===== src/rtl/num_smul_arbiter.sv =====
// num_smul_arbiter: shares one signed multiplier (num_smul) among NUM_REQ
// requesters. A round-robin arbiter picks a requester, latches its operands,
// holds mul_go high until the multiplier reports done, stores the product in
// that requester's result slot and pulses its req_done for one cycle.
module num_smul_arbiter #(
  parameter int NUM_REQ     = 2,
  parameter int LEFT_WIDTH  = 32,
  parameter int RIGHT_WIDTH = 32,
  parameter int OUT_WIDTH   = 64
) (
  input  logic                           clk,
  input  logic                           reset,
  input  logic [NUM_REQ-1:0]             req_go,
  input  logic [NUM_REQ*LEFT_WIDTH-1:0]  req_left,
  input  logic [NUM_REQ*RIGHT_WIDTH-1:0] req_right,
  output logic [NUM_REQ*OUT_WIDTH-1:0]   req_out,
  output logic [NUM_REQ-1:0]             req_done,
  output logic [LEFT_WIDTH-1:0]          mul_left,
  output logic [RIGHT_WIDTH-1:0]         mul_right,
  output logic                           mul_go,
  input  logic [OUT_WIDTH-1:0]           mul_out,
  input  logic                           mul_done,
  output logic                           busy
);

  localparam int IW = $clog2(NUM_REQ);

  typedef enum logic [1:0] {
    S_IDLE = 2'd0,
    S_BUSY = 2'd1,
    S_DONE = 2'd2
  } state_t;

  state_t                         state_q;
  // grant_q doubles as the "last granted" pointer for round-robin.
  logic [IW-1:0]                  grant_q;
  logic [LEFT_WIDTH-1:0]          left_q;
  logic [RIGHT_WIDTH-1:0]         right_q;
  logic [NUM_REQ*OUT_WIDTH-1:0]   req_out_q;
  logic [NUM_REQ-1:0]             req_done_q;
  logic                           mul_go_q;
  logic                           busy_q;

  logic                           pick_valid;
  logic [IW-1:0]                  pick_idx;
  logic [IW-1:0]                  cand_idx;
  logic [LEFT_WIDTH-1:0]          pick_left;
  logic [RIGHT_WIDTH-1:0]         pick_right;

  // Round-robin search starting just after the last grant; in DONE the
  // current grantee is skipped so a held req_go is only re-served from IDLE
  // or after another requester has had its turn.
  always_comb begin
    // NOTE: every variable gets a default before any branch so no latch is inferred.
    pick_valid = 1'b0;
    pick_idx   = '0;
    cand_idx   = '0;
    for (int k = 1; k <= NUM_REQ; k++) begin
      cand_idx = IW'((int'(grant_q) + k) % NUM_REQ);
      if (!pick_valid && req_go[cand_idx] &&
          !(state_q == S_DONE && cand_idx == grant_q)) begin
        pick_valid = 1'b1;
        pick_idx   = cand_idx;
      end
    end
  end

  // Operand slices of the requester that would be granted this cycle.
  always_comb begin
    pick_left  = req_left[int'(pick_idx)*LEFT_WIDTH +: LEFT_WIDTH];
    pick_right = req_right[int'(pick_idx)*RIGHT_WIDTH +: RIGHT_WIDTH];
  end

  // Control FSM with all outputs registered alongside the state.
  always_ff @(posedge clk or posedge reset) begin
    if (reset) begin
      state_q    <= S_IDLE;
      grant_q    <= IW'(NUM_REQ - 1);
      left_q     <= '0;
      right_q    <= '0;
      req_out_q  <= '0;
      req_done_q <= '0;
      mul_go_q   <= 1'b0;
      busy_q     <= 1'b0;
    end else begin
      // NOTE: non-blocking assignments keep every register sampling pre-edge values.
      req_done_q <= '0;
      unique case (state_q)
        S_IDLE: begin
          if (pick_valid) begin
            left_q   <= pick_left;
            right_q  <= pick_right;
            grant_q  <= pick_idx;
            state_q  <= S_BUSY;
            mul_go_q <= 1'b1;
            busy_q   <= 1'b1;
          end
        end
        S_BUSY: begin
          if (mul_done) begin
            req_out_q[int'(grant_q)*OUT_WIDTH +: OUT_WIDTH] <= mul_out;
            req_done_q[grant_q] <= 1'b1;
            state_q  <= S_DONE;
            mul_go_q <= 1'b0;
          end
        end
        S_DONE: begin
          // mul_go stays low here for one cycle so the multiplier flushes its done pipeline.
          if (pick_valid) begin
            left_q   <= pick_left;
            right_q  <= pick_right;
            grant_q  <= pick_idx;
            state_q  <= S_BUSY;
            mul_go_q <= 1'b1;
          end else begin
            state_q  <= S_IDLE;
            busy_q   <= 1'b0;
          end
        end
        default: begin
          state_q  <= S_IDLE;
          mul_go_q <= 1'b0;
          busy_q   <= 1'b0;
        end
      endcase
    end
  end

  assign req_out   = req_out_q;
  assign req_done  = req_done_q;
  assign mul_left  = left_q;
  assign mul_right = right_q;
  assign mul_go    = mul_go_q;
  assign busy      = busy_q;

endmodule


===== config.mk =====
export PLATFORM = asap7
export DESIGN_NAME = num_smul_arbiter
export DESIGN_NICKNAME = d
export VERILOG_FILES = /design/src/rtl/num_smul_arbiter.sv
export SDC_FILE = /design/constraint.sdc
export NUM_CORES = 1
export LEC_CHECK = 0
export ABC_AREA = 1
export CORE_ASPECT_RATIO = 0.75
export CORE_MARGIN = 1
export CORE_UTILIZATION = 55
export CORNER = BC
export DETAILED_ROUTE_END_ITERATION = 10
export DONT_BUFFER_PORTS = 1
export GPL_TIMING_DRIVEN = 0
export PLACE_DENSITY = 0.73
export SYNTH_ARGS = -nofsm -noshare
export SYNTH_HDL_FRONTEND = slang
export SYNTH_SLANG_ARGS = --single-unit

===== constraint.sdc =====
# times in ps, capacitances in fF
create_clock -name clk -period 730 [get_ports clk]
set_input_delay 73 -clock clk [delete_from_list [all_inputs] [get_ports clk]]
set_output_delay 73 -clock clk [all_outputs]
set_load 2 [all_outputs]

==> results_dict.tcl, run 1 <==
set metrics [dict create \
    cts_made_buffers 17 \
    clkLatencyLatePin_ps 63 \
    yosys-top-cells-area "DFFASRHQNx1_ASAP7_75t_R 49%, NAND2x1_ASAP7_75t_R 11%, OAI21x1_ASAP7_75t_R 10%" \
    path_delay_family "flip-flops" \
    count_of_vias_placed_by_the_detailed_router 10242 \
    cpMostUsedCell "NAND2x1_ASAP7_75t_R" \
    final-seq-area_um2 75.4 \
    layout-drive-gt1-share_pct 7.60 \
    post_cts_setup_repair_buffer_count 0 \
    global_route_usage_over_all_layers_pct 11.7 \
    cts_max_path_buffers 2 \
    placement.io_buffers 0 \
    wire_length_of_the_first_global_routing_pass_mm 5.25 \
    ys.warnings.count 1 \
    start_kind "flop" \
    placeableCoreArea_um2 277 \
    whs_ps 4.11 \
    layout-area-overhead-vs-synth_pct 12.5 \
    overflow 0 \
    dp_hpwl_mm 2.74 \
    drc_errors 0 \
    crit_path_end_kind "flop" \
    post_cts_resized 0 \
    ant_nets 0 \
    placement_rows 53 \
    routedWlPerCell_um 2.22 \
    htree_levels 4 \
    setup_viol 0 \
    synth_area_um2 155 \
    netlist-cell-type-count 20 \
    die_width_um 21.4 \
    synth-main-ff-cell "DFFASRHQNx1_ASAP7_75t_R" \
    yosysSeqAreaShare_pct 48.6 \
    cp.arrival_ps 256 \
    timing.critical_path.required_ps 778 \
    critPathBufInv 3 \
    place.gp.congestion 0.593 \
    post_dp_cell_area_um2 168 \
    vdd.ir_drop.worst_uv 3490 \
    n_fill_cell 1546 \
    timing.final.crit_period_ps 208 \
    cp_slowest_stage_delay_ps 58 \
    number_of_antenna_repair_diodes 0 \
    tritoncts_clock_tree "built" \
    total_negative_slack_ps 0 \
    detailedRoute.firstPassIterationCount 4 \
    total_wire_length_after_detailed_routing_mm 3.42 \
    ys_seq_elements 199 \
    period_share_pct 28.5 \
    grt_setup_unrepaired "false" \
    postCtsHoldBufs 0 \
    detail_route.iter0.violations 164 \
    leakage_power_nw 75.4 \
    report.power.total_mw 2.11 \
    grt_pass1_vias 9590 \
    final_hold_fails 0 \
    power.density_cell_area_mw_per_mm2 12100 \
    maxCapViolations 0 \
    synth_largest_type_area_fraction_pct 48.6 \
    cts_num_sinks 199 \
    die-area_um2 354 \
    ys_async_sr_fraction_pct 100 \
    min_path_type "input port to flop" \
    layout.cell_area.non_filler_um2 175 \
    post-route-worst-setup-slack_ps 522 \
    syn_avg_cell_area_um2 0.129 \
    post_drt_via_cell_ratio 6.65 \
    maxClockFrequency_ghz 4.81 \
    slew_violations 0 \
    clock_skew_ps 2.96 \
    multi_input_combinational_cell_area_um2 59.0 \
    crit_path_cell_trace "INVx2 -> NAND2x1 -> NAND2x1 -> AOI21x1 -> BUFx6f -> BUFx12f -> OAI21x1 -> NAND2x1" \
    timing_worst_slew_pin_value_ps 109 \
    pre_cts_setup_slack_ps 522 \
    clk_root_buffer_cell "BUFx4_ASAP7_75t_R" \
    initial_utilization_pct 56.1 \
    synth_largest_area_cell "DFFASRHQNx1_ASAP7_75t_R" \
    clk_pin_slew_worst_paths_ps 21 \
    timing_worst_setup_path_type "flop to flop" \
    post-synth-top-count-cell "INVx1_ASAP7_75t_R" \
    grt_start_max_net_pins 63 \
    nets 1618 \
    syn-instance-count 1200 \
    io-pin-count 393 \
    slowest_stage "DFFASRHQNx1_ASAP7_75t_R" \
    relSlewSlack_pct 66.1 \
    outcome "complete, no violations" \
    synth.cells.most_frequent "329 x INVx1_ASAP7_75t_R, 200 x NAND2x1_ASAP7_75t_R, 199 x DFFASRHQNx1_ASAP7_75t_R" \
    die_h_um 16.5 \
    timing.critical_path.fanout_max 10 \
]
-- final timing paths --
path	startpoint	to	slack, ps	depth (start not counted)
hold reg to reg	req_out[93]	req_out[93]	38	1
setup reg to reg	state_q[1]	mul_right[24]	522	8
max in group asynchronous	reset	mul_right[28]	599	4
setup / recovery	state_q[1]	mul_right[24]	522	8
min in group asynchronous	reset	req_out[57]	6	1
hold / removal	mul_out[55]	req_out[119]	4	2
-- registers in the layout, summed over array words and instances, names as in the netlist --
name	count
mul_left	32
grant_q	1
busy	1
state_q	2
req_out	128
mul_go	1
mul_right	32
req_done	2
-- kinds of logic (layout without fill, tap and decap cells) --
logic type	after synthesis	count (layout)	share of synthesized area (%)
flip-flops	199	199	48.6
AND/OR/NAND/NOR	339	339	19.2
other	1	199	0.0282
buffers and inverters	395	431	13.4
AO/OA/AOI/OAI	266	266	18.8
-- metal layers --
layer | GRT usage, % | routed length, um
M5 | 6.33 | 316
M7 | 0 | 0
M6 | 0 | 0
M4 | 7.21 | 578
M2 | 26.5 | 1160
M3 | 18.9 | 1370
-- placed cells by master, fill, tap and decap left out --
master	count
INVx1_ASAP7_75t_R	328
BUFx12f_ASAP7_75t_R	3
NOR2x1_ASAP7_75t_R	133
BUFx3_ASAP7_75t_R	27
BUFx16f_ASAP7_75t_R	4
AND2x2_ASAP7_75t_R	1
BUFx4f_ASAP7_75t_R	2
AOI22x1_ASAP7_75t_R	2
OAI21x1_ASAP7_75t_R	133
BUFx12_ASAP7_75t_R	2
INVx4_ASAP7_75t_R	3
INVx2_ASAP7_75t_R	3
AND4x1_ASAP7_75t_R	1
CKINVDCx6p67_ASAP7_75t_R	1
OR2x2_ASAP7_75t_R	2
BUFx4_ASAP7_75t_R	1
INVx3_ASAP7_75t_R	1
BUFx8_ASAP7_75t_R	1
INVx5_ASAP7_75t_R	3
AO21x1_ASAP7_75t_R	65
DFFASRHQNx1_ASAP7_75t_R	199
CKINVDCx5p33_ASAP7_75t_R	3
AOI21x1_ASAP7_75t_R	65
CKINVDCx8_ASAP7_75t_R	1
NAND2x2_ASAP7_75t_R	2
BUFx2_ASAP7_75t_R	24
NAND2x1_ASAP7_75t_R	200
BUFx10_ASAP7_75t_R	16
TIEHIx1_ASAP7_75t_R	199
BUFx6f_ASAP7_75t_R	8
OA21x2_ASAP7_75t_R	1
-- power breakdown --
| part | total (mW) | internal (mW) | switching (mW) |
|---|---|---|---|
| Clock | 0.333 | 0.168 | 0.165 |
| Combinational | 0.943 | 0.320 | 0.624 |
| Sequential | 0.831 | 0.701 | 0.131 |
| Total | 2.11 | 1.19 | 0.920 |
-- stage by stage --
stage,util [%],cells
final,63.1,1540
after global routing,63.1,1540
after CTS,63.1,1540
after detailed placement,60.8,1508
after global placement,60.4,1504
after floorplan,-,1398
-- final cells by class --
type / instances / share of cell area, %
inverter: 332 / 8.36
clock inverter: 11 / 1.26
tie: 199 / 4.99
sequential: 199 / 43.2
multi-input combinational: 605 / 33.8
tap: 106 / 1.77
buffer: 63 / 3.57
clock buffer: 21 / 2.34
timing repair buffer: 4 / 0.735
No activity file was read; power rests on OpenSTA's default activity.
==> inputs of run 2 (changes only) <==
Clock period 730 ps to 200 ps, I/O delays scaled along.
==> run 2 against run 1 <==
Compared with the run above:
- the run now ends with negative hold slack unresolved
- sequential share of layout area decreased by 9.7 points
- power increased to 4.0 times the previous value
- final cell count is 45% higher
- wire length rose by 40%
- critical path depth is the same
- worst hold slack worse by 14 ps
- critical path type unchanged
- largest cell class unchanged
==> results_dict.tcl, run 2 (same netlist as run 1, synthesis figures left out) <==
set metrics [dict create \
    crit_path_end_kind "flop" \
    slew_violations 0 \
    die-area_um2 354 \
    global_route_usage_over_all_layers_pct 13.2 \
    relSlewSlack_pct 46.5 \
    outcome "finished, violations left" \
    place.gp.congestion 0.569 \
    total_wire_length_after_detailed_routing_mm 4.80 \
    io-pin-count 393 \
    timing_worst_setup_path_type "flop to flop" \
    cts_made_buffers 17 \
    clock_skew_ps 3.40 \
    period_share_pct 99.1 \
    timing_worst_slew_pin_value_ps 171 \
    leakage_power_nw 107 \
    most_frequent_standard_cell_in_the_layout_excluding_fill_and_tap_cells "BUFx2_ASAP7_75t_R" \
    number_of_antenna_repair_diodes 0 \
    drc_errors 0 \
    slowest_stage "DFFASRHQNx1_ASAP7_75t_R" \
    cp_slowest_stage_delay_ps 43 \
    n_fill_cell 959 \
    maxCapViolations 0 \
    reg2reg_depth 8 \
    routedWlPerCell_um 2.15 \
    layout-area-overhead-vs-synth_pct 45.0 \
    final-seq-area_um2 75.4 \
    cts_num_sinks 199 \
    placeableCoreArea_um2 277 \
    count_of_vias_placed_by_the_detailed_router 14451 \
    timing.critical_path.fanout_max 10 \
    detailedRoute.firstPassIterationCount 4 \
    cp.arrival_ps 248 \
    largest_reg_flops 128 \
    total_negative_slack_ps 0 \
    timing.final.crit_period_ps 198 \
    grt_start_max_net_pins 81 \
    holdPathStages 6 \
    die_h_um 16.5 \
    setup.worst_path.start "grant_q" \
    timing.critical_path.required_ps 250 \
    clkLatencyLatePin_ps 63 \
    wire_length_of_the_first_global_routing_pass_mm 6.02 \
    start_kind "flop" \
    vdd.ir_drop.worst_uv 12200 \
    tritoncts_clock_tree "built" \
    maxClockFrequency_ghz 5.04 \
    grt_setup_unrepaired "true" \
    placement_rows 53 \
    overflow 0 \
    final_hold_fails 36 \
    die_width_um 21.4 \
    violated_checks "negative hold slack" \
    power.density_cell_area_mw_per_mm2 37800 \
    cts_max_path_buffers 2 \
    detail_route.iter0.violations 290 \
    holdCritStartpoint "req_right[51]" \
    initial_utilization_pct 56.1 \
    route.layer.m2.wl_mm 1.33 \
    clk_pin_slew_worst_paths_ps 15 \
    layout-drive-gt1-share_pct 37.5 \
    htree_levels 4 \
    setup_viol 0 \
    wl_m4_um 784 \
    post_drt_via_cell_ratio 6.49 \
    ant_nets 0 \
    layout_common_cells "697 x BUFx2_ASAP7_75t_R, 328 x INVx1_ASAP7_75t_R, 200 x NAND2x1_ASAP7_75t_R" \
    placement.io_buffers 0 \
    grt_pass1_vias 11402 \
    crit_path_cell_trace "BUFx6f -> NAND2x2 -> OAI21x1 -> BUFx3 -> BUFx3 -> NOR2x1 -> OAI21x1 -> NAND2x1" \
    multi_input_combinational_cell_area_um2 59.0 \
    m3_wirelength_mm 2.37 \
    whs_ps -9.61 \
    dp_hpwl_mm 2.74 \
    nets 2304 \
    worst_r2r_src "grant_q" \
    min_path_type "input port to flop" \
    clk_root_buffer_cell "BUFx4_ASAP7_75t_R" \
]
-- run 2: cell types whose count changed in the layout (fill, tap and decap cells not counted) --
| cell | previous run | this run |
|---|---|---|
| BUFx3_ASAP7_75t_R | 27 | 31 |
| BUFx8_ASAP7_75t_R | 1 | 2 |
| BUFx16f_ASAP7_75t_R | 4 | 2 |
| BUFx6f_ASAP7_75t_R | 8 | 14 |
| BUFx12f_ASAP7_75t_R | 3 | 4 |
| CKINVDCx6p67_ASAP7_75t_R | 1 | 3 |
| BUFx2_ASAP7_75t_R | 24 | 697 |
| CKINVDCx5p33_ASAP7_75t_R | 3 | 1 |
| BUFx4f_ASAP7_75t_R | 2 | 5 |
-- run 2: worst max-delay path, delay by kind of cell (launching register included) --
| family | cells | cell delay [ps] |
|---|---|---|
| AO/OA/AOI/OAI | 2 | 24 |
| buffers and inverters | 3 | 70 |
| flip-flops | 1 | 43 |
| AND/OR/NAND/NOR | 3 | 38 |
-- run 2: timing repair --
item / CTS / global route
resized for setup: 0 / 25
setup buffers: 2 / 3
hold buffers: 311 / 372
hold endpoints to repair: 248 / 149
pin swaps: 0 / 1
setup endpoints to repair: 82 / 90
-- run 2: stage by stage --
stage	util, %	instances	area, um^2	setup WS [ps]	total power, mW
after floorplan	-	1398	164	4.20	6.09
final	81.4	2226	225	1.75	8.51
after global placement	60.4	1504	167	-43.1	6.49
after CTS	71.2	1851	197	2.84	8.13
after global routing	81.4	2226	225	-3.34	8.74
after detailed placement	60.6	1506	168	-1.50	6.53
-- run 2: cell type report --
cell class	instances	share of cell area [%]
sequential	199	33.5
multi-input combinational	605	26.2
timing repair buffer	690	22.6
inverter	332	6.49
tie	199	3.87
buffer	63	3.07
clock buffer	21	1.86
tap	106	1.37
clock inverter	11	0.998
-- run 2: worst paths after layout --
kind,slack (ps),to
setup reg to reg,2,mul_left[9]
hold / removal,-10,mul_right[19]
setup / recovery,2,mul_left[9]
max in group asynchronous,76,grant_q
min in group asynchronous,12,req_out[58]
hold reg to reg,38,req_out[118]
-- run 2: routing by layer --
metal | part of all wire (%) | GRT usage [%] | vias up
M1 | - | - | 5100
M2 | 28 | 29.7 | 7442
M3 | 50 | 24.6 | 1564
M4 | 16 | 5.88 | 341
M5 | 6.4 | 5.21 | 2
M6 | 0 | 0.124 | 2
M7 | 0 | 0 | -
-- run 2: report_power, final --
part	switching (mW)	internal (mW)	leakage, nW
logic	2.57	1.63	79.0
clock network	0.620	0.632	4.97
registers	0.497	2.56	22.8
total	3.69	4.82	107
==> inputs of run 3 (changes only) <==
Settings changed: SETUP_SLACK_MARGIN set to 50.0.
==> run 3 against run 2 <==
Compared with the run above:
- the run now ends clean
- fmax rose by 1.4%
- sequential power barely moved
- setup slack improved by 2.7 ps
- worst hold slack improved by 11 ps
- register-to-register slack improved by 3 ps
- combinational power rose by 44%
- sequential cell count did not move
- power rose by 22%
- non-clock buffer count rose by 168
==> results_dict.tcl, run 3 (same netlist as run 1, synthesis figures left out) <==
set metrics [dict create \
    outcome "complete, no violations" \
    die_width_um 21.4 \
    grt_start_max_net_pins 58 \
    reg2reg_depth 8 \
    layout-drive-gt1-share_pct 48.6 \
    timing.critical_path.required_ps 249 \
    relSlewSlack_pct 50.2 \
    layout_common_cells "688 x BUFx2_ASAP7_75t_R, 283 x INVx1_ASAP7_75t_R, 199 x DFFASRHQNx1_ASAP7_75t_R, 199 x TIEHIx1_ASAP7_75t_R, 161 x NAND2x1_ASAP7_75t_R" \
    crit_path_cell_trace "BUFx6f -> NAND2x2 -> OAI21x1 -> OAI21x1 -> BUFx6f -> BUFx12f -> NAND2x1 -> NAND2x1" \
    whs_endpoint "mul_right[9]" \
    setup.reg_to_reg.worst_slack_ps 4 \
    timing_worst_setup_path_type "flop to flop" \
    htree_levels 4 \
    die_h_um 16.5 \
    number_of_antenna_repair_diodes 0 \
    io-pin-count 393 \
    maxCapViolations 0 \
    detailedRoute.firstPassIterationCount 4 \
    ant_nets 0 \
    detail_route.iter0.violations 365 \
    crit_path_end_kind "flop" \
    die-area_um2 354 \
    worst_r2r_src "grant_q" \
    power.density_cell_area_mw_per_mm2 40300 \
    cp_slowest_stage_delay_ps 43 \
    start_kind "flop" \
    n_fill_cell 610 \
    whs_ps 1.63 \
    leakage_power_nw 141 \
    holdCritStartpoint "req_right[41]" \
    clock_skew_ps 3.49 \
    post_drt_via_cell_ratio 6.87 \
    final_hold_fails 0 \
    count_of_vias_placed_by_the_detailed_router 16435 \
    vdd.ir_drop.worst_uv 14400 \
    layout-area-overhead-vs-synth_pct 65.9 \
    wire_length_of_the_first_global_routing_pass_mm 6.43 \
    clkLatencyLatePin_ps 63 \
    clk_root_buffer_cell "BUFx4_ASAP7_75t_R" \
    cts_num_sinks 199 \
    nets 2472 \
    global_route_usage_over_all_layers_pct 14.3 \
    slew_violations 0 \
    report.power.total_mw 10.4 \
    route.layer.m2.wl_mm 1.59 \
    holdPathStages 7 \
    maxClockFrequency_ghz 5.11 \
    clk_pin_slew_worst_paths_ps 15 \
    timing.critical_path.fanout_max 10 \
    wl_m4_mm 1.14 \
    m3_wirelength_mm 3.13 \
    cts_max_path_buffers 2 \
    tritoncts_clock_tree "built" \
    period_share_pct 97.8 \
    drc_errors 0 \
    post-route-worst-setup-slack_ps 4.43 \
    timing.final.crit_period_ps 196 \
    placement.io_buffers 0 \
    placement_rows 53 \
    total_wire_length_after_detailed_routing_mm 6.26 \
    dp_hpwl_mm 2.73 \
    place.gp.congestion 0.579 \
    pre_cts_setup_slack_ps -2.16 \
    largest_reg_flops 128 \
    regToRegEndpoint "mul_left[9]" \
    setup_viol 0 \
    grt_setup_unrepaired "true" \
    timing_worst_slew_pin_value_ps 159 \
    grt_pass1_vias 12008 \
    cts_made_buffers 17 \
    total_negative_slack_ps 0 \
    placeableCoreArea_um2 277 \
    min_path_type "input port to flop" \
    routedWlPerCell_um 2.62 \
    initial_utilization_pct 56.1 \
    slowest_stage "DFFASRHQNx1_ASAP7_75t_R" \
    most_frequent_standard_cell_in_the_layout_excluding_fill_and_tap_cells "BUFx2_ASAP7_75t_R" \
    overflow 0 \
    cp.arrival_ps 245 \
]
## run 3: cell count changes in the layout (fill, tap and decap cells not counted), moves of 9 or more
cell	previous run	this run
NOR2x1_ASAP7_75t_R	133	70
BUFx2_ASAP7_75t_R	697	688
NAND2x1_ASAP7_75t_R	200	161
NOR2x2_ASAP7_75t_R	0	63
BUFx3_ASAP7_75t_R	31	139
BUFx6f_ASAP7_75t_R	14	29
BUFx12f_ASAP7_75t_R	4	60
NAND2x2_ASAP7_75t_R	2	41
INVx1_ASAP7_75t_R	328	283
INVx2_ASAP7_75t_R	3	47
## run 3: power by group
group / total, mW / leakage [nW] / internal, mW / switching [mW]
sequential: 3.07 / 22.8 / 2.56 / 0.514
clock: 1.27 / 4.89 / 0.603 / 0.663
combinational: 6.04 / 113 / 2.77 / 3.27
total: 10.4 / 141 / 5.93 / 4.45
## run 3: stage by stage
step | cell area, um^2 | utilization, % | std cells
after global placement | 172 | 62.2 | 1504
after global routing | 257 | 93.1 | 2394
final | 257 | 93.1 | 2394
after CTS | 218 | 78.6 | 1916
after floorplan | 169 | - | 1398
after detailed placement | 173 | 62.6 | 1507
## run 3: area by class of cell
class | count | area [um^2] | area share (%)
clock buffers | 20 | 3.91 | 1.52
multi-input cells | 605 | 64.9 | 25.2
flip-flops and latches | 199 | 75.4 | 29.3
tie cells | 199 | 8.70 | 3.38
inverters | 332 | 15.3 | 5.93
well taps | 106 | 3.09 | 1.20
plain buffers | 63 | 12.6 | 4.88
repair buffers | 858 | 71.0 | 27.6
clock inverters | 12 | 2.60 | 1.01
## run 3: critical path, delay by kind of cell (launching register included)
kind | cells | cell delay, ps
simple gates | 3 | 39
flops | 1 | 43
compound gates | 2 | 32
buf+inv | 3 | 61
## run 3: worst max path at each step
stage	from	to	slack (ps)	depth (start not counted)
after floorplan	state_q[1]	mul_right[5]	17	8
after global placement	state_q[1]	mul_right[22]	-0.8	8
after detailed placement	state_q[1]	mul_right[18]	-2	8
after CTS	grant_q	mul_left[9]	19	9
after global routing	grant_q	mul_left[9]	-1	8
final	grant_q	mul_left[9]	4	8
## run 3: metal layers
| layer | vias to the layer above | part of all wire (%) | GRT usage (%) |
|---|---|---|---|
| M1 | 5436 | - | - |
| M2 | 8444 | 25 | 29.2 |
| M3 | 2138 | 50 | 29.0 |
| M4 | 411 | 18 | 8.04 |
| M5 | 4 | 6.4 | 4.10 |
| M6 | 2 | 0 | 0 |
| M7 | - | 0 | 0 |
## run 3: timing repair
action                                  4_1_cts  5_1_grt
hold buffers                                321      364
gates resized for setup                     166       88
setup buffers                                32      110
endpoints found under the setup margin      252      327
hold endpoints to repair                    339      196
pin swaps                                    34       22
cloned                                       24        4
